===== src/rtl/timer_pkg.sv =====
// Shared definitions for the multi-channel timer register file.
//   - Register byte offsets (12-bit APB address space)
//   - TCR field positions and reset value
//   - Channel count upper limit
//   - merge_bytes: byte-lane merge of a write word onto an existing word
package timer_pkg;

  localparam logic [11:0] ADDR_TCR       = 12'h000;
  localparam logic [11:0] ADDR_TDR0      = 12'h004;
  localparam logic [11:0] ADDR_TDR1      = 12'h008;
  localparam logic [11:0] ADDR_TCMP0_LO  = 12'h010;
  localparam logic [11:0] ADDR_TIER      = 12'h100;
  localparam logic [11:0] ADDR_TISR      = 12'h104;
  localparam logic [11:0] ADDR_THCSR     = 12'h108;

  // Each channel owns one 8-byte slot; this is the slot index of channel 0.
  localparam logic [8:0]  TCMP_SLOT_BASE = ADDR_TCMP0_LO[11:3];

  localparam int          TCR_EN_BIT      = 0;
  localparam int          TCR_DIV_EN_BIT  = 1;
  localparam int          TCR_DIV_VAL_LSB = 8;
  localparam logic [31:0] TCR_RST         = 32'h0000_0100;

  localparam int          NUM_CH_MAX      = 8;

  function automatic logic [31:0] merge_bytes(input logic [31:0] old_w,
                                              input logic [31:0] new_w,
                                              input logic [3:0]  strb);
    logic [31:0] res;
    for (int b = 0; b < 4; b++) begin
      res[8*b +: 8] = strb[b] ? new_w[8*b +: 8] : old_w[8*b +: 8];
    end
    return res;
  endfunction

endpackage


===== src/rtl/timer_irq_ch.sv =====
// One interrupt channel: a pending bit set by a compare-hit pulse and
// cleared by a write-1-to-clear request (set wins when both arrive in the
// same cycle), plus enable gating of the request line.
// Ports:
//   sys_clk, sys_rst_n : clock, asynchronous active-low reset
//   set_pulse          : compare-hit pulse from the core
//   clr_req            : W1C request for this bit
//   enable             : interrupt enable bit
//   pending            : registered pending status
//   irq                : pending & enable
module timer_irq_ch
  import timer_pkg::*;
(
  input  logic sys_clk,
  input  logic sys_rst_n,
  input  logic set_pulse,
  input  logic clr_req,
  input  logic enable,
  output logic pending,
  output logic irq
);

  always_ff @(posedge sys_clk or negedge sys_rst_n) begin
    if (!sys_rst_n) begin
      pending <= 1'b0;
    end else if (set_pulse) begin
      pending <= 1'b1;
    end else if (clr_req) begin
      pending <= 1'b0;
    end
  end

  assign irq = pending & enable;

endmodule


===== src/rtl/timer_regfile_mc.sv =====
// Register file for the multi-channel timer: control, per-channel 64-bit
// compare values, interrupt enable/status and halt handshake, with an
// atomic 64-bit counter read through a shadow of the upper word.
// Ports:
//   sys_clk, sys_rst_n          : clock, asynchronous active-low reset
//   wr_en, rd_en                : one-cycle access strobes from the APB front-end
//   tim_paddr/pwdata/pstrb      : address, write data, byte-lane enables
//   tim_prdata                  : registered read data
//   cnt_val                     : live 64-bit counter
//   halt_ack_status             : core halt acknowledge
//   cmp_match                   : per-channel compare-hit pulses
//   timer_en/div_en/div_val     : TCR fields to the core
//   halt_req                    : THCSR[0]
//   compare_val                 : channel i at [64i+:64]
//   counter_clear               : pulse on accepted timer_en 1->0
//   counter_write_sel/data      : one-cycle counter load command
//   tim_int                     : merged interrupt
//   reg_error_flag              : one-cycle access error pulse
module timer_regfile_mc
  import timer_pkg::*;
#(
  parameter int          NUM_CH  = 4,
  parameter int          DIV_W   = 4,
  parameter logic [63:0] CMP_RST = 64'hFFFF_FFFF_FFFF_FFFF
) (
  input  logic                sys_clk,
  input  logic                sys_rst_n,
  input  logic                wr_en,
  input  logic                rd_en,
  input  logic [11:0]         tim_paddr,
  input  logic [31:0]         tim_pwdata,
  input  logic [3:0]          tim_pstrb,
  output logic [31:0]         tim_prdata,
  input  logic [63:0]         cnt_val,
  input  logic                halt_ack_status,
  input  logic [NUM_CH-1:0]   cmp_match,
  output logic                timer_en,
  output logic                div_en,
  output logic [DIV_W-1:0]    div_val,
  output logic                halt_req,
  output logic [64*NUM_CH-1:0] compare_val,
  output logic                counter_clear,
  output logic [1:0]          counter_write_sel,
  output logic [31:0]         counter_write_data,
  output logic                tim_int,
  output logic                reg_error_flag
);

  logic               timer_en_q, div_en_q, halt_req_q;
  logic [DIV_W-1:0]   div_val_q;
  logic [NUM_CH-1:0]  tier_q;
  logic [31:0]        shadow_q;
  logic [63:0]        cmp_q [NUM_CH];
  logic [NUM_CH-1:0]  pend, irq;

  // Address decode
  logic sel_tcr, sel_tdr0, sel_tdr1, sel_tier, sel_tisr, sel_thcsr, mapped;
  logic [NUM_CH-1:0] sel_cmp;

  assign sel_tcr   = (tim_paddr == ADDR_TCR);
  assign sel_tdr0  = (tim_paddr == ADDR_TDR0);
  assign sel_tdr1  = (tim_paddr == ADDR_TDR1);
  assign sel_tier  = (tim_paddr == ADDR_TIER);
  assign sel_tisr  = (tim_paddr == ADDR_TISR);
  assign sel_thcsr = (tim_paddr == ADDR_THCSR);

  for (genvar g = 0; g < NUM_CH; g++) begin : g_ch
    assign sel_cmp[g] = (tim_paddr[11:3] == TCMP_SLOT_BASE + 9'(g)) &&
                        (tim_paddr[1:0] == 2'b00);
    assign compare_val[64*g +: 64] = cmp_q[g];

    timer_irq_ch u_irq (
      .sys_clk   (sys_clk),
      .sys_rst_n (sys_rst_n),
      .set_pulse (cmp_match[g]),
      .clr_req   (wr_en && sel_tisr && tim_pstrb[0] && tim_pwdata[g]),
      .enable    (tier_q[g]),
      .pending   (pend[g]),
      .irq       (irq[g])
    );
  end

  assign mapped = sel_tcr | sel_tdr0 | sel_tdr1 | sel_tier | sel_tisr |
                  sel_thcsr | (|sel_cmp);

  // TCR write evaluation: the divider must not be retuned while the timer
  // keeps running, but stopping it and retuning in one write is allowed.
  logic [31:0]      tcr_cur, tcr_new;
  logic             new_en, new_div_en, tcr_reject;
  logic [DIV_W-1:0] new_div_val;

  always_comb begin
    tcr_cur = '0;
    tcr_cur[TCR_EN_BIT]                  = timer_en_q;
    tcr_cur[TCR_DIV_EN_BIT]              = div_en_q;
    tcr_cur[TCR_DIV_VAL_LSB +: DIV_W]    = div_val_q;
  end

  assign tcr_new     = merge_bytes(tcr_cur, tim_pwdata, tim_pstrb);
  assign new_en      = tcr_new[TCR_EN_BIT];
  assign new_div_en  = tcr_new[TCR_DIV_EN_BIT];
  assign new_div_val = tcr_new[TCR_DIV_VAL_LSB +: DIV_W];
  assign tcr_reject  = timer_en_q && new_en &&
                       ((new_div_en != div_en_q) || (new_div_val != div_val_q));

  logic tcr_accept, rd_take, err_d;
  logic [31:0] tdr_wdata;

  assign tcr_accept = wr_en && sel_tcr && !tcr_reject;
  // A simultaneous write wins; the read is dropped.
  assign rd_take    = rd_en && !wr_en;
  assign err_d      = (wr_en && rd_en) ||
                      ((wr_en || rd_en) && !mapped) ||
                      (wr_en && sel_tcr && tcr_reject);
  // Lanes not written come from the live counter so the core reloads them unchanged.
  assign tdr_wdata  = merge_bytes(sel_tdr0 ? cnt_val[31:0] : cnt_val[63:32],
                                  tim_pwdata, tim_pstrb);

  // Read mux; unmapped addresses read as zero.
  logic [31:0] rd_mux;
  always_comb begin
    rd_mux = '0;
    if (sel_tcr)        rd_mux = tcr_cur;
    else if (sel_tdr0)  rd_mux = cnt_val[31:0];
    else if (sel_tdr1)  rd_mux = shadow_q;
    else if (sel_tier)  rd_mux[NUM_CH-1:0] = tier_q;
    else if (sel_tisr)  rd_mux[NUM_CH-1:0] = pend;
    else if (sel_thcsr) rd_mux[1:0] = {halt_ack_status, halt_req_q};
    else begin
      for (int i = 0; i < NUM_CH; i++) begin
        if (sel_cmp[i]) rd_mux = tim_paddr[2] ? cmp_q[i][63:32] : cmp_q[i][31:0];
      end
    end
  end

  always_ff @(posedge sys_clk or negedge sys_rst_n) begin
    if (!sys_rst_n) begin
      timer_en_q         <= TCR_RST[TCR_EN_BIT];
      div_en_q           <= TCR_RST[TCR_DIV_EN_BIT];
      div_val_q          <= TCR_RST[TCR_DIV_VAL_LSB +: DIV_W];
      halt_req_q         <= 1'b0;
      tier_q             <= '0;
      shadow_q           <= '0;
      for (int i = 0; i < NUM_CH; i++) cmp_q[i] <= CMP_RST;
      tim_prdata         <= '0;
      counter_clear      <= 1'b0;
      counter_write_sel  <= 2'b00;
      counter_write_data <= '0;
      reg_error_flag     <= 1'b0;
    end else begin
      counter_clear     <= tcr_accept && timer_en_q && !new_en;
      counter_write_sel <= {wr_en && sel_tdr1, wr_en && sel_tdr0};
      reg_error_flag    <= err_d;
      if (wr_en && (sel_tdr0 || sel_tdr1)) counter_write_data <= tdr_wdata;

      if (tcr_accept) begin
        timer_en_q <= new_en;
        div_en_q   <= new_div_en;
        div_val_q  <= new_div_val;
      end
      if (wr_en && sel_tier && tim_pstrb[0])  tier_q     <= tim_pwdata[NUM_CH-1:0];
      if (wr_en && sel_thcsr && tim_pstrb[0]) halt_req_q <= tim_pwdata[0];
      for (int i = 0; i < NUM_CH; i++) begin
        if (wr_en && sel_cmp[i]) begin
          if (tim_paddr[2])
            cmp_q[i][63:32] <= merge_bytes(cmp_q[i][63:32], tim_pwdata, tim_pstrb);
          else
            cmp_q[i][31:0]  <= merge_bytes(cmp_q[i][31:0], tim_pwdata, tim_pstrb);
        end
      end

      if (rd_take) begin
        tim_prdata <= rd_mux;
        // Freeze the upper word so a following TDR1 read pairs with this TDR0.
        if (sel_tdr0) shadow_q <= cnt_val[63:32];
      end
    end
  end

  assign timer_en = timer_en_q;
  assign div_en   = div_en_q;
  assign div_val  = div_val_q;
  assign halt_req = halt_req_q;
  assign tim_int  = |irq;

endmodule


===== config.mk =====
export PLATFORM = asap7
export DESIGN_NAME = timer_regfile_mc
export DESIGN_NICKNAME = d
export VERILOG_FILES = /design/src/rtl/timer_pkg.sv /design/src/rtl/timer_irq_ch.sv /design/src/rtl/timer_regfile_mc.sv
export SDC_FILE = /design/constraint.sdc
export NUM_CORES = 1
export LEC_CHECK = 0
export ABC_AREA = 1
export CAP_MARGIN = 10
export CORE_MARGIN = 2.5
export CORE_UTILIZATION = 43
export CORNER = TC
export CTS_BUF_LIST = BUFx4_ASAP7_75t_R BUFx8_ASAP7_75t_R
export CTS_CLUSTER_SIZE = 8
export DETAILED_ROUTE_END_ITERATION = 6
export DONT_BUFFER_PORTS = 1
export PLACE_DENSITY_LB_ADDON = 0.25
export SETUP_SLACK_MARGIN = 40.0
export SYNTH_ARGS = -nofsm -noshare
export SYNTH_HDL_FRONTEND = slang
export SYNTH_SLANG_ARGS = --single-unit

===== constraint.sdc =====
# times in ps, capacitances in fF
create_clock -name sys_clk -period 290 [get_ports sys_clk]
set_clock_uncertainty 10 [all_clocks]
set_input_delay 14.5 -clock sys_clk [delete_from_list [all_inputs] [get_ports sys_clk]]
set_output_delay 14.5 -clock sys_clk [all_outputs]
set_load 2 [all_outputs]

# Word level (Yosys, flattened, before mapping)
# Cells that the tools add are included.
[totals]
register_bits = 371
[op_classes]
n_eq_ne = 11
n_mux = 32
bitwise_logic = 11
n_reduce_logical = 81
[op_table]
columns = ["operator", "count"]
rows = [
  ["two-way mux 32 bit", 12],
  ["AND reduction 3 bit", 32],
  ["two-way mux 28 bit", 2],
  ["equality test 12 x 9 -> 1 bit, second input constant", 3],
  ["two-way mux 8 bit", 4],
  ["logical AND 1 bit", 31],
  ["two-way mux 30 bit", 1],
  ["equality test 9 x 2 -> 1 bit, second input constant", 2],
  ["equality test 9 x 3 -> 1 bit, second input constant", 2],
  ["equality test 12 x 3 -> 1 bit, second input constant", 1],
  ["equality test 12 x 4 -> 1 bit, second input constant", 1],
  ["logical NOT 12 bit", 1],
  ["two-way mux 4 bit", 3],
  ["two-way mux 1 bit", 8],
  ["nonzero test 2 bit", 4],
  ["OR reduction 4 bit", 2],
  ["OR 1 bit", 6],
  ["logical OR 1 bit", 5],
  ["AND 1 bit", 4],
  ["logical NOT 1 bit", 4],
  ["two-way mux 2 bit", 2],
  ["inequality test 4 bit", 1],
  ["logical NOT 2 bit", 1],
  ["AND reduction 2 bit", 1],
  ["other kinds (2)", 2],
]

# Logic depth before layout (Yosys ltp)
# Gate-level depths: netlist of run 1.
[depth]
word_depth = 12
mapped_depth = 11

# Hierarchy
# A second synthesis of run 1 with hierarchy kept.
[unflattened]
hier_cells = 2371
hier_area_um2 = 311.575
[modules_own_cells]
columns = ["mod", "instances", "cells_each", "area_per_inst_um2"]
rows = [
  ["timer_regfile_mc", 1, 2343, 308.542],
  ["timer_irq_ch", 4, 7, 0.758],
]

# Least setup slack after synthesis of run 1
# Ideal clock, no wire load.
[synth_timing]
kind = "reg-to-reg"
start = "reg div_val_q[0] (netlist: div_val[0])"
end = "reg div_val_q[2] (netlist: div_val[2])"
setup_ps = 24.0
t_arrival_ps = 256.2
t_required_ps = 256.0
setup_slack_ps = -0.2
stages_incl_launch_ff = 9
n_path_buf = 0
synth_period_minus_slack_ps = 290.2
path_cell_list = "DFFASRHQNx1 -> INVx1 -> AO21x1 -> XOR2x2 -> NAND3x1 -> OAI21x1 -> INVx2 -> OAI21x1 -> NAND2x1"
[synth_between]
elab_chain_cells = 6
[synth_lines]
columns = ["item", "line_no", "rtl"]
rows = [
  ["start: declaration", "timer_regfile_mc.sv:50", "logic [DIV_W-1:0] div_val_q;"],
  ["start signal: assignment", "timer_regfile_mc.sv:140", "div_val_q <= TCR_RST[TCR_DIV_VAL_LSB +: DIV_W];"],
  ["start signal: assignment", "timer_regfile_mc.sv:159", "div_val_q <= new_div_val;"],
  ["two-way mux 4 bit", "timer_pkg.sv:31", "res[8*b +: 8] = strb[b] ? new_w[8*b +: 8] : old_w[8*b +: 8];"],
  ["inequality test 4 bit *", "timer_regfile_mc.sv:104", "((new_div_en != div_en_q) || (new_div_val != div_val_q));"],
  ["logical OR 1 bit *", "timer_regfile_mc.sv:104", ""],
  ["logical AND 1 bit *", "timer_regfile_mc.sv:103", "assign tcr_reject = timer_en_q && new_en &&"],
  ["logical NOT 1 bit *", "timer_regfile_mc.sv:109", "assign tcr_accept = wr_en && sel_tcr && !tcr_reject;"],
  ["logical AND 1 bit *", "timer_regfile_mc.sv:109", ""],
]
# Every way passes the cells marked *; elsewhere a longest branch is shown, timed or not.
# A chain may end at the register's enable or synchronous reset.

==> summary.md, run 1 <==
| Metric | Value |
|---|---|
| Chip Width | `31.81 um` |
| Core area | `707.3 um2` |
| Setup violators final | `0` |
| Sum of routed wire length over all layers | `~12 mm` |
| Clk Latency, worst-skew pair | `between 90 and 100 ps` |
| Clock root cell | `BUFx8_ASAP7_75t_R` |
| Arrival time of data at the critical path endpoint | `308 ps` |
| Vias/cell | `between 7 and 8` |
| Critical path endpoint category | `async pin` |
| Max-cap check violation count | `0` |
| Share of total power consumed by net switching | `29.26%` |
| Critical Setup Path Class | `input port to async pin` |
| Number of I/O port buffers | `0` |
| Max incr delay on CP | `57 ps` |
| Syn-to-layout area delta | `26.46%` |
| Critical path, cell by cell | `BUFx2 -> BUFx2 -> BUFx2 -> BUFx8 -> BUFx2 -> BUFx10 -> BUFx24` |
| Clock sink total | `371` |
| Instance area after placement | `331.1 um2` |
| Power dissipated by switching net loads | `0.0008471 W` |
| Register clock-pin slew on the reported worst setup and hold paths | `14 ps` |
| CP Buf/Inv Count | `7` |
| Final cycle utilization of the critical path | `89.14%` |
| Die span in y | `31.81 um` |
| Total count of max-transition violations in the final report | `0` |
| Remaining max-slew budget at the tightest pin | `21.86%` |
| Top_reg_cell synth | `DFFASRHQNx1_ASAP7_75t_R` |
| Placer Congestion | `0.5835` |
| Internal power | `just over 0.002 W` |
| Slowest cell on crit path | `BUFx24_ASAP7_75t_R` |
| Number of cells on the worst hold path | `4` |
| Iteration-0 DRC count of the detailed router | `575` |
| Antenna viol nets, final | `0` |
| Total design power | `around 0.0029 W` |
| TritonCTS clock tree | `done` |
| Unrepaired setup endpoints after global routing | `true` |
| Logic pwr share | `15.4%` |
| Sequential share of power | `42.7%` |
| Multi-input combinational cell area | `136.2 um2` |
| Cells on worst reg2reg path | `9` |
| Post-DR wirelength/cell | `3.272 um` |
| Fin crit period | `258.5 ps` |
| Remaining global-route overflow | `0` |
| DRT Pass-1 Iters | `5` |
| Kind of cell adding the most delay to the critical path | `buffers and inverters` |
| I/O Pins | `453` |
| Maximum operating frequency | `3.868 GHz` |
| Most frequent CP cell | `BUFx2_ASAP7_75t_R` |
| CTS buffer count | `53` |
| Fill cell total of the finished layout | `3,784` |
| Lkg Pwr | `341.4 nW` |
| Number of hold violations in the final report | `0` |
| VDD IR max | `3.749 mV` |
| Site row count | `between 90 and 100` |
| Syn Area/Cell | `~0.13 um2` |
| Antenna diode count | `0` |
| Critical path depth in cells | `7` |
| Share of flip-flops with an asynchronous set or reset after synthesis | `100.0%` |
| Clock network power share | `41.9%` |
| Sequential element share of the synthesized area | `45.51%` |
| Largest net degree at the start of global routing | `119` |
| Startpoint type of the worst setup path | `input port` |
| Via count | `26.74k` |
| Final cell count without fillers | `between 3k and 4k` |
| Maximum fanout along the worst path | `109` |
| Initial core utilization | `43.70%` |
| Count of state elements after synthesis | `371` |
| Number of synthesis warnings | `1` |
| Result of the run | `completed` |
| Measured slew at the worst slew-check pin | `250.1 ps` |
| Final Util | `55.26%` |
| HPWL after DPL | `~8 mm` |
| Final instance area | `390.8 um2` |
| Die Area | `1012 um2` |
| Count of cell types in the netlist | `40` |
| Netlist area before placement | `309.1 um2` |
| Number of cells in the design after placement | `2,888` |
| Number of global-route vias before repair | `23.18k` |
| Class of the most critical hold timing path | `input port to flop` |
| Depth of the CTS H-tree | `2` |
| Post-route DRC | `0` |
| Synthesized instance count | `2,327` |
| Critical Path RT | `339 ps` |
| Fraction of layout instances using a drive strength above 1 | `around 30%` |
| Sequential standard cell area | `140.6 um2` |
| Longest Clk Path Bufs | `3` |
| Wire length of the first global-routing pass | `15.99 mm` |
| Nets | `3,467` |
| Pwr per Cell Area | `7407 nW/um2` |
| Global-route usage over all layers | `approximately an eighth` |
-- kinds of logic after synthesis --
logic type / count (synthesis) / synth area share (%)
AO/OA/AOI/OAI: 703 / 23.22
AND/OR/NAND/NOR: 683 / 20.36
buffers and inverters: 564 / 10.65
flip-flops: 371 / 45.51
XOR/XNOR: 5 / 0.2595
other: 1 / 0.01415
-- per-layer routing --
metal  up-vias  share of wire, %  wire [um]  track usage, %
M7           -              0.12         14          0.1323
M6           2             0.034          4               0
M5           8               5.0        593           3.703
M4         392                18       2110           7.550
M3        2584                47       5480           26.23
M2       14720                30       3574           27.47
M1        9038                 -          -               -
-- power groups by stage --
| stage | Combinational, W | Clock, W | Sequential [W] |
|---|---|---|---|
| final | 0.000446 | 0.00121 | 0.00124 |
| after global placement | 0.000252 | 0 | 0.00126 |
| after detailed placement | 0.000252 | 0 | 0.00126 |
| after floorplan | 0.000225 | 0 | 0.00126 |
| after global routing | 0.000466 | 0.00126 | 0.00124 |
| after CTS | 0.000412 | 0.00121 | 0.00124 |
-- worst register-to-register path, stage by stage, from the launching register on --
cell	delay, ps
DFFASRHQNx1_ASAP7_75t_R	62
NOR2x1_ASAP7_75t_R	15
AO21x1_ASAP7_75t_R	28
XOR2x2_ASAP7_75t_R	29
NOR2x1_ASAP7_75t_R	12
INVx1_ASAP7_75t_R	10
OAI21x1_ASAP7_75t_R	19
BUFx3_ASAP7_75t_R	28
NAND3x1_ASAP7_75t_R	12
NAND2x1_ASAP7_75t_R	16
-- stage by stage --
step / hold slack, ps / TNS [ps] / setup slack, ps
after floorplan: -22.17 / 0 / 8.062
after global placement: -10.80 / -4835 / -55.42
after detailed placement: -10.97 / -92.76 / -5.220
after CTS: -77.17 / 0 / 35.56
after global routing: 1.102 / 0 / 25.58
final: 2.369 / 0 / 31.50
-- registers in the layout, indices dropped and copies added, names as in the netlist --
signal / flops
div_val: 4
tier_q: 4
reg_error_flag: 1
g_ch.u_irq.pending: 4
counter_write_sel: 2
div_en: 1
counter_clear: 1
halt_req: 1
shadow_q: 32
compare_val: 256
counter_write_data: 32
tim_prdata: 32
timer_en: 1
-- worst paths after layout --
| path | startpoint | to | slack (ps) |
|---|---|---|---|
| worst max-delay path | sys_rst_n | compare_val[117]$_DFFE_PN1P_ | 31 |
| worst min-delay path | tim_paddr[2] | compare_val[114]$_DFFE_PN1P_ | 2 |
| worst min register to register | counter_write_data[4]$_DFFE_PN0P_ | counter_write_data[4]$_DFFE_PN0P_ | 50 |
| max in group sys_clk | tim_pwdata[8] | div_val[0]$_DFFE_PN1P_ | 33 |
| worst max register to register | div_val[1]$_DFFE_PN0P_ | div_val[0]$_DFFE_PN1P_ | 33 |
| min in group asynchronous | sys_rst_n | tim_prdata[24]$_DFFE_PN0P_ | 24 |
-- repair_timing --
item / CTS / global route
endpoints found under the hold margin: 742 / 47
cloned: 0 / 4
setup buffers: 10 / 5
pin swaps: 4 / 1
endpoints found under the setup margin: 7 / 190
hold buffers: 593 / 35
-- Yosys cell counts, types with 43 or more instances --
library cell,number,area share [%]
DFFASRHQNx1_ASAP7_75t_R,371,46
AO21x1_ASAP7_75t_R,421,12
AND3x1_ASAP7_75t_R,114,3.2
BUFx2_ASAP7_75t_R,98,2.3
NOR2x1_ASAP7_75t_R,376,11
AOI21x1_ASAP7_75t_R,67,2.5
NAND2x1_ASAP7_75t_R,94,2.7
AND2x2_ASAP7_75t_R,43,1.2
BUFx3_ASAP7_75t_R,44,1.2
OAI21x1_ASAP7_75t_R,68,2.6
INVx1_ASAP7_75t_R,383,5.4
OA21x2_ASAP7_75t_R,44,1.5
-- area by class of cell --
type                       instances  area share (%)
sequential                       371           35.99
multi-input combinational       1391           34.86
timing repair buffer             755           15.89
inverter                         402           4.678
tie                              371           4.152
clock buffer                      58           2.522
tap                              246           1.835
clock inverter                     4         0.07088
timing repair inverter             1         0.01492
-- cell usage in the layout (no fill, tap or decap), types with 5 or more instances in the layout --
| master | n |
|---|---|
| AOI221x1_ASAP7_75t_R | 5 |
| OA21x2_ASAP7_75t_R | 44 |
| AO21x2_ASAP7_75t_R | 9 |
| NOR2x1_ASAP7_75t_R | 367 |
| OAI21x1_ASAP7_75t_R | 68 |
| NAND2x2_ASAP7_75t_R | 8 |
| XOR2x2_ASAP7_75t_R | 5 |
| INVx1_ASAP7_75t_R | 378 |
| AND2x2_ASAP7_75t_R | 43 |
| BUFx2_ASAP7_75t_R | 624 |
| BUFx6f_ASAP7_75t_R | 40 |
| TIEHIx1_ASAP7_75t_R | 371 |
| AOI21x1_ASAP7_75t_R | 67 |
| INVx2_ASAP7_75t_R | 18 |
| AND2x4_ASAP7_75t_R | 9 |
| AOI22x1_ASAP7_75t_R | 13 |
| INVx3_ASAP7_75t_R | 6 |
| BUFx24_ASAP7_75t_R | 5 |
| AND3x1_ASAP7_75t_R | 113 |
| NOR2x2_ASAP7_75t_R | 20 |
| NAND3x1_ASAP7_75t_R | 13 |
| OA211x2_ASAP7_75t_R | 24 |
| OAI22x1_ASAP7_75t_R | 27 |
| AOI211x1_ASAP7_75t_R | 19 |
| BUFx8_ASAP7_75t_R | 56 |
| BUFx3_ASAP7_75t_R | 78 |
| OR3x1_ASAP7_75t_R | 6 |
| DFFASRHQNx1_ASAP7_75t_R | 371 |
| NAND2x1_ASAP7_75t_R | 92 |
| AO21x1_ASAP7_75t_R | 421 |
No activity file was read; power rests on OpenSTA's default activity.
==> run 2, diff against run 1 <==
CELL_PAD_IN_SITES_DETAIL_PLACEMENT = 1   (was not set)
CELL_PAD_IN_SITES_GLOBAL_PLACEMENT = 1   (was not set)
==> run 2 against run 1 <==
Net effect: the flow now finishes with violations (hold timing); critical path depth increased by 2; die area unchanged; register-to-register slack got worse by 12 ps; clock power about the same; non-clock buffer count increased by 39; critical endpoint is now div_val[0]$_DFFE_PN1P_.
==> summary.md, run 2 (same netlist as run 1, synthesis figures left out) <==
| Metric | Value |
|---|---|
| Result of the run | `finished with violations (was completed)` |
| Violations in the final reports | `hold timing` |
| VDD IR max | `4.293 mV (was 3.749 mV)` |
| HPWL after DPL | `8.360 mm (was 8.107 mm)` |
| Initial core utilization | `43.70% (unchanged)` |
| Remaining global-route overflow | `0 (unchanged)` |
| Register clock-pin slew on the reported worst setup and hold paths | `14 ps (about the same)` |
| Amount of wire on M3 after detailed routing | `6.096 mm (was 5.480 mm)` |
| Highest-count cells in the layout ignoring fill and taps | `BUFx2_ASAP7_75t_R (601), AO21x1_ASAP7_75t_R (421), INVx1_ASAP7_75t_R (379), DFFASRHQNx1_ASAP7_75t_R (371), TIEHIx1_ASAP7_75t_R (371) (was BUFx2_ASAP7_75t_R (624), AO21x1_ASAP7_75t_R (421), INVx1_ASAP7_75t_R (378), DFFASRHQNx1_ASAP7_75t_R (371), TIEHIx1_ASAP7_75t_R (371))` |
| Clock root cell | `BUFx8_ASAP7_75t_R (unchanged)` |
| Fill cell total of the finished layout | `5,205 (was 3,784)` |
| Fin crit period | `268.4 ps (was 258.5 ps)` |
| Via count | `27.58k (was 26.74k)` |
| Power dissipated by switching net loads | `0.0008558 W (was 0.0008471 W)` |
| Chip Width | `31.81 um (unchanged)` |
| Pwr per Cell Area | `7275 nW/um2 (was 7407 nW/um2)` |
| Number of cells on the worst hold path | `4 (unchanged)` |
| Final cycle utilization of the critical path | `92.55% (was 89.14%)` |
| Vias/cell | `7.589 (was 7.431)` |
| Maximum fanout along the worst path | `5 (was 109)` |
| Clk Latency, worst-skew pair | `91 ps (was 93 ps)` |
| Largest net degree at the start of global routing | `154 (was 119)` |
| Most common cell after layout, fill and taps aside | `BUFx2_ASAP7_75t_R (unchanged)` |
| Number of I/O port buffers | `0 (unchanged)` |
| Final cell count without fillers | `3,634 (was 3,599)` |
| Reg2reg setup slack | `22 ps (was 33 ps)` |
| Arrival time of data at the critical path endpoint | `326 ps (was 308 ps)` |
| Worst hold margin | `-8.057 ps (was 2.369 ps)` |
| Sum of routed wire length over all layers | `12.93 mm (was 11.78 mm)` |
| Measured slew at the worst slew-check pin | `254.8 ps (was 250.1 ps)` |
| Wire length the detailed router placed on M2 | `3.841 mm (was 3.574 mm)` |
| Logic pwr share | `15.6% (was 15.4%)` |
| I/O Pins | `453 (unchanged)` |
| Setup violators final | `0 (unchanged)` |
| Internal power | `0.002041 W (was 0.002047 W)` |
| Flip-flop count of the largest register after layout | `256 (unchanged)` |
| Multi-input combinational cell area | `138.0 um2 (was 136.2 um2)` |
| Syn-to-layout area delta | `28.87% (was 26.46%)` |
| Critical R2R Capture | `div_val[0]$_DFFE_PN1P_ (unchanged)` |
| Antenna viol nets, final | `0 (unchanged)` |
| Critical Setup Path Class | `flop to flop (was input port to async pin)` |
| Core area | `707.3 um2 (unchanged)` |
| TritonCTS clock tree | `done (unchanged)` |
| Iteration-0 DRC count of the detailed router | `596 (was 575)` |
| Max-cap check violation count | `0 (unchanged)` |
| Die Area | `1012 um2 (unchanged)` |
| Worst min-delay path endpoint | `tim_prdata[13]$_DFFE_PN0P_ (was compare_val[114]$_DFFE_PN1P_)` |
| Placer Congestion | `0.5833 (was 0.5835)` |
| Share of total power consumed by net switching | `29.54% (was 29.26%)` |
| Maximum operating frequency | `3.726 GHz (was 3.868 GHz)` |
| Setup slack after layout | `21.60 ps (was 31.50 ps)` |
| Placement Setup Slack | `-48.40 ps (was -5.220 ps)` |
| CTS buffer count | `52 (was 53)` |
| Clock sink total | `371 (unchanged)` |
| Startpoint type of the worst setup path | `flop (was input port)` |
| Critical path endpoint category | `flop (was async pin)` |
| Antenna diode count | `0 (unchanged)` |
| Lkg Pwr | `360.7 nW (was 341.4 nW)` |
| DRT Pass-1 Iters | `4 (was 5)` |
| Crit Reg-Reg Startpoint | `div_val[1]$_DFFE_PN0P_ (unchanged)` |
| Number of cells in the design after placement | `2,885 (was 2,888)` |
| Fraction of layout instances using a drive strength above 1 | `31.61% (was 30.09%)` |
| Die span in y | `31.81 um (unchanged)` |
| Sequential standard cell area | `140.6 um2 (unchanged)` |
| Cells on worst reg2reg path | `9 (unchanged)` |
| Class of the most critical hold timing path | `input port to flop (unchanged)` |
| Number of hold violations in the final report | `3 (was 0)` |
| Launch instance of the worst min-delay path | `tim_paddr[2] (unchanged)` |
| Total count of max-transition violations in the final report | `0 (unchanged)` |
| Routed wl M4 | `2.338 mm (was 2.110 mm)` |
| Nets | `3,504 (was 3,467)` |
| Post-DR wirelength/cell | `3.559 um (was 3.272 um)` |
| Sequential share of power | `42.6% (was 42.7%)` |
| Wire length of the first global-routing pass | `16.88 mm (was 15.99 mm)` |
| Site row count | `98 (unchanged)` |
| Critical Path RT | `348 ps (was 339 ps)` |
| Depth of the CTS H-tree | `2 (unchanged)` |
| Clock network power share | `41.7% (was 41.9%)` |
| Unrepaired setup endpoints after global routing | `true (unchanged)` |
| Longest Clk Path Bufs | `3 (unchanged)` |
| Post-route DRC | `0 (unchanged)` |
| Number of global-route vias before repair | `24.53k (was 23.18k)` |
| Global-route usage over all layers | `13.96% (was 13.23%)` |
| Remaining max-slew budget at the tightest pin | `20.39% (was 21.86%)` |
-- run 2: cell count changes in the layout (fill, tap and decap cells not counted), sizes merged --
cell  delta
INV      -3
BUF     +38
-- run 2: routing by layer --
layer  GRT usage, %  up-vias  share of wire, %
M1                -     9109                 -
M2            28.77    15410                30
M3            27.80     2615                47
M4            8.074      444                18
M5            3.922        6               5.0
M6           0.1135        0             0.085
M7                0        -                 0
-- run 2: repair_timing --
item / in CTS / in global routing
pin swaps: 3 / 39
setup endpoints to repair: 7 / 240
hold endpoints to repair: 606 / 91
hold buffers: 591 / 59
gates cloned: 0 / 11
setup buffers: 3 / 24
-- run 2: worst max path at each step --
stage	startpoint	to	slack, ps	depth (start not counted)
after floorplan	div_val[0]$_DFFE_PN1P_	div_val[2]$_DFFE_PN0P_	8	8
after global placement	tim_paddr[2]	tim_prdata[6]$_DFFE_PN0P_	-40	10
after detailed placement	tim_paddr[2]	tim_prdata[5]$_DFFE_PN0P_	-48	10
after CTS	div_val[1]$_DFFE_PN0P_	div_val[0]$_DFFE_PN1P_	27	9
after global routing	div_val[1]$_DFFE_PN0P_	div_val[0]$_DFFE_PN1P_	14	9
final	div_val[1]$_DFFE_PN0P_	div_val[0]$_DFFE_PN1P_	22	9
-- run 2: final cells by class --
class / instances / share of cell area (%)
timing repair buffer: 794 / 17.08
inverter: 402 / 4.602
tie: 371 / 4.074
multi-input combinational: 1391 / 34.64
clock buffer: 57 / 2.449
sequential: 371 / 35.31
tap: 246 / 1.801
clock inverter: 2 / 0.03661
-- run 2: worst max-delay path, cell delays in order (launching register included) --
cell and delay (ps):
DFFASRHQNx1_ASAP7_75t_R 68, NOR2x1_ASAP7_75t_R 15, AO21x1_ASAP7_75t_R 28, XOR2x2_ASAP7_75t_R 29
NOR2x1_ASAP7_75t_R 11, INVx1_ASAP7_75t_R 9, OAI21x1_ASAP7_75t_R 21, BUFx6f_ASAP7_75t_R 27
NAND3x1_ASAP7_75t_R 11, NAND2x1_ASAP7_75t_R 14
-- run 2: per-stage QoR --
step	setup TNS (ps)	hold slack (ps)	area, um2	total power (W)	util (%)
2_1_floorplan	0	-22.17	327.0	0.001486	-
3_3_place_gp	-1687	-3.571	330.3	0.001506	46.70
3_5_place_dp	-2729	-6.546	330.3	0.001509	46.70
4_1_cts	0	-82.12	383.8	0.002834	54.27
5_1_grt	0	-6.595	398.3	0.002963	56.31
6_report	0	-8.057	398.3	0.002897	56.31
-- run 2: power groups by stage --
stage	clock (W)	sequential [W]	combinational, W
2_1_floorplan	0	0.00126	0.000225
3_3_place_gp	0	0.00126	0.000245
3_5_place_dp	0	0.00126	0.000247
4_1_cts	0.00120	0.00124	0.000398
5_1_grt	0.00126	0.00124	0.000470
6_report	0.00121	0.00124	0.000452
==> run 3, diff against run 2 <==
BUFFER_PORTS_ARGS = -buffer_cell BUFx3_ASAP7_75t_R   (was not set)
CORE_UTILIZATION = 46   (was 43)
DONT_BUFFER_PORTS = not set   (was 1)
==> run 3 against run 2 <==
Net effect: the run now ends clean; power grew 0.84%; global-route usage is 1.3 points higher; sequential cell count did not move; critical path depth is the same; die area fell by 5.5%; cell count is 6.5% higher; register-to-register slack got worse by 16 ps; clock power hardly changed; largest cell class unchanged; highest routed layer unchanged.
==> summary.md, run 3 (same netlist as run 1, synthesis figures left out) <==
| Metric | Value |
|---|---|
| Core area | `663.5 um2 (was 707.3 um2)` |
| Critical Path RT | `351 ps (was 348 ps)` |
| Flip-flop count of the largest register after layout | `256 (unchanged)` |
| Highest-count cells in the layout ignoring fill and taps | `BUFx3_ASAP7_75t_R (553), BUFx2_ASAP7_75t_R (432), AO21x1_ASAP7_75t_R (421), INVx1_ASAP7_75t_R (376) (was BUFx2_ASAP7_75t_R (601), AO21x1_ASAP7_75t_R (421), INVx1_ASAP7_75t_R (379), DFFASRHQNx1_ASAP7_75t_R (371), TIEHIx1_ASAP7_75t_R (371))` |
| Result of the run | `completed (was finished with violations)` |
| Max-cap check violation count | `0 (unchanged)` |
| Longest Clk Path Bufs | `3 (unchanged)` |
| Iteration-0 DRC count of the detailed router | `519 (was 596)` |
| Placement Setup Slack | `-18.00 ps (was -48.40 ps)` |
| Number of cells on the worst hold path | `6 (was 4)` |
| Critical R2R Capture | `div_val[2]$_DFFE_PN0P_ (was div_val[0]$_DFFE_PN1P_)` |
| Site row count | `95 (was 98)` |
| TritonCTS clock tree | `done (unchanged)` |
| Nets | `3,750 (was 3,504)` |
| Fin crit period | `284.4 ps (was 268.4 ps)` |
| Maximum operating frequency | `3.517 GHz (was 3.726 GHz)` |
| Remaining global-route overflow | `0 (unchanged)` |
| Total count of max-transition violations in the final report | `0 (unchanged)` |
| Antenna diode count | `0 (unchanged)` |
| Number of I/O port buffers | `452 (was 0)` |
| Maximum fanout along the worst path | `6 (was 5)` |
| HPWL after DPL | `8.758 mm (was 8.360 mm)` |
| Setup slack after layout | `5.635 ps (was 21.60 ps)` |
| Die Area | `956.0 um2 (was 1012 um2)` |
| Routed wl M4 | `2.059 mm (was 2.338 mm)` |
| Clock sink total | `371 (unchanged)` |
| Final Util | `62.76% (was 56.31%)` |
| Fraction of layout instances using a drive strength above 1 | `35.54% (was 31.61%)` |
| Wire length the detailed router placed on M2 | `3.737 mm (was 3.841 mm)` |
| Launch instance of the worst min-delay path | `cnt_val[33] (was tim_paddr[2])` |
| CTS buffer count | `52 (unchanged)` |
| Wire length of the first global-routing pass | `17.79 mm (was 16.88 mm)` |
| Sum of routed wire length over all layers | `12.60 mm (was 12.93 mm)` |
| Share of total power consumed by net switching | `29.30% (was 29.54%)` |
| Amount of wire on M3 after detailed routing | `6.198 mm (was 6.096 mm)` |
| Measured slew at the worst slew-check pin | `168.7 ps (was 254.8 ps)` |
| Instance area after placement | `373.2 um2 (was 330.3 um2)` |
| Die span in y | `30.92 um (was 31.81 um)` |
| Depth of the CTS H-tree | `2 (unchanged)` |
| Cells on worst reg2reg path | `9 (unchanged)` |
| Post-DR wirelength/cell | `3.255 um (was 3.559 um)` |
| Number of hold violations in the final report | `0 (was 3)` |
| Critical path endpoint category | `flop (unchanged)` |
| Antenna viol nets, final | `0 (unchanged)` |
| Unrepaired setup endpoints after global routing | `true (unchanged)` |
| Initial core utilization | `46.58% (was 43.70%)` |
| Final instance area | `416.4 um2 (was 398.3 um2)` |
| Sequential share of power | `42.3% (was 42.6%)` |
| Pwr per Cell Area | `7016 nW/um2 (was 7275 nW/um2)` |
| VDD IR max | `3.682 mV (was 4.293 mV)` |
| Chip Width | `30.92 um (was 31.81 um)` |
| Most common cell after layout, fill and taps aside | `BUFx3_ASAP7_75t_R (was BUFx2_ASAP7_75t_R)` |
| Internal power | `0.002065 W (was 0.002041 W)` |
| Setup TNS after final layout | `0 ps (unchanged)` |
| Worst min-delay path endpoint | `shadow_q[1]$_DFFE_PN0P_ (was tim_prdata[13]$_DFFE_PN0P_)` |
| Power dissipated by switching net loads | `0.0008560 W (was 0.0008558 W)` |
| Vias/cell | `7.386 (was 7.589)` |
| Critical Setup Path Class | `flop to flop (unchanged)` |
| Logic pwr share | `16.8% (was 15.6%)` |
| Number of global-route vias before repair | `26.49k (was 24.53k)` |
| Worst hold margin | `5.533 ps (was -8.057 ps)` |
| Startpoint type of the worst setup path | `flop (unchanged)` |
| Top layer reached by signal wires | `M6 (unchanged)` |
| Global-route usage over all layers | `15.26% (was 13.96%)` |
| Via count | `28.59k (was 27.58k)` |
| Reg2reg setup slack | `6 ps (was 22 ps)` |
| Clock root cell | `BUFx8_ASAP7_75t_R (unchanged)` |
| Final cycle utilization of the critical path | `98.06% (was 92.55%)` |
| Clock network power share | `40.9% (was 41.7%)` |
| Placer Congestion | `0.6115 (was 0.5833)` |
| I/O Pins | `453 (unchanged)` |
| Lkg Pwr | `400.4 nW (was 360.7 nW)` |
| Syn-to-layout area delta | `34.74% (was 28.87%)` |
| Remaining max-slew budget at the tightest pin | `47.29% (was 20.39%)` |
| Post-route DRC | `0 (unchanged)` |
| Clk Latency, worst-skew pair | `91 ps (about the same)` |
| Setup violators final | `0 (unchanged)` |
| Largest net degree at the start of global routing | `56 (was 154)` |
| Register clock-pin slew on the reported worst setup and hold paths | `15 ps (was 14 ps)` |
| DRT Pass-1 Iters | `6 (was 4)` |
| Crit Reg-Reg Startpoint | `div_val[1]$_DFFE_PN0P_ (unchanged)` |
| Arrival time of data at the critical path endpoint | `345 ps (was 326 ps)` |
| Class of the most critical hold timing path | `input port to flop (unchanged)` |
## run 3: worst max-delay path, stage by stage, from the launching register on
cell and delay, ps:
DFFASRHQNx1_ASAP7_75t_R 66, NOR2x1_ASAP7_75t_R 19, AO21x1_ASAP7_75t_R 29, XOR2x2_ASAP7_75t_R 37, NOR2x1_ASAP7_75t_R 13, INVx1_ASAP7_75t_R 13, OAI21x1_ASAP7_75t_R 18, INVx2_ASAP7_75t_R 26
OAI21x1_ASAP7_75t_R 16, NAND2x1_ASAP7_75t_R 15
## run 3: area by class of cell
type	count	area (um2)
fill	5306	247.0
clock inverter	2	0.1458
timing repair buffer	1040	88.30
tap	238	6.940
sequential	371	140.6
multi-input combinational	1391	136.3
tie	371	16.23
inverter	402	18.25
clock buffer	56	9.652
## run 3: worst max-delay path by stage
stage                                 from                         to  slack [ps]  depth (start not counted)
finish              div_val[1]$_DFFE_PN0P_     div_val[2]$_DFFE_PN0P_           6                          9
global route        div_val[1]$_DFFE_PN0P_     div_val[2]$_DFFE_PN0P_           5                          9
CTS                 div_val[1]$_DFFE_PN0P_     div_val[2]$_DFFE_PN0P_          24                          9
detailed placement            tim_paddr[2]  tim_prdata[6]$_DFFE_PN0P_         -18                         11
global placement              tim_paddr[2]  tim_prdata[6]$_DFFE_PN0P_         -12                         11
floorplan           div_val[0]$_DFFE_PN1P_     div_val[2]$_DFFE_PN0P_           8                          8
## run 3: metal layers
layer  GRT usage, %  up-vias
M1                -     9600
M2            31.22    15810
M3            32.03     2754
M4            6.823      422
M5            4.250       10
M6           0.1318        0
M7                0        -
## run 3: through the flow
stage	instances	total power, W
floorplan	2697	0.001486
global placement	3364	0.001654
detailed placement	3364	0.001658
CTS	3866	0.002895
global route	3871	0.002990
finish	3871	0.002922
## run 3: power by group through the flow
stage / logic [W] / clock network [W] / registers (W)
floorplan: 0.000225 / 0 / 0.00126
global placement: 0.000393 / 0 / 0.00126
detailed placement: 0.000396 / 0 / 0.00126
CTS: 0.000478 / 0.00118 / 0.00124
global route: 0.000511 / 0.00124 / 0.00124
finish: 0.000492 / 0.00119 / 0.00124
## run 3: what timing repair did
| item | 4_1_cts | 5_1_grt |
|---|---|---|
| hold buffers | 434 | 1 |
| endpoints found under the setup margin | 7 | 22 |
| hold endpoints to repair | 657 | 2 |
| pin swaps | 3 | 6 |
| setup buffers | 10 | 4 |
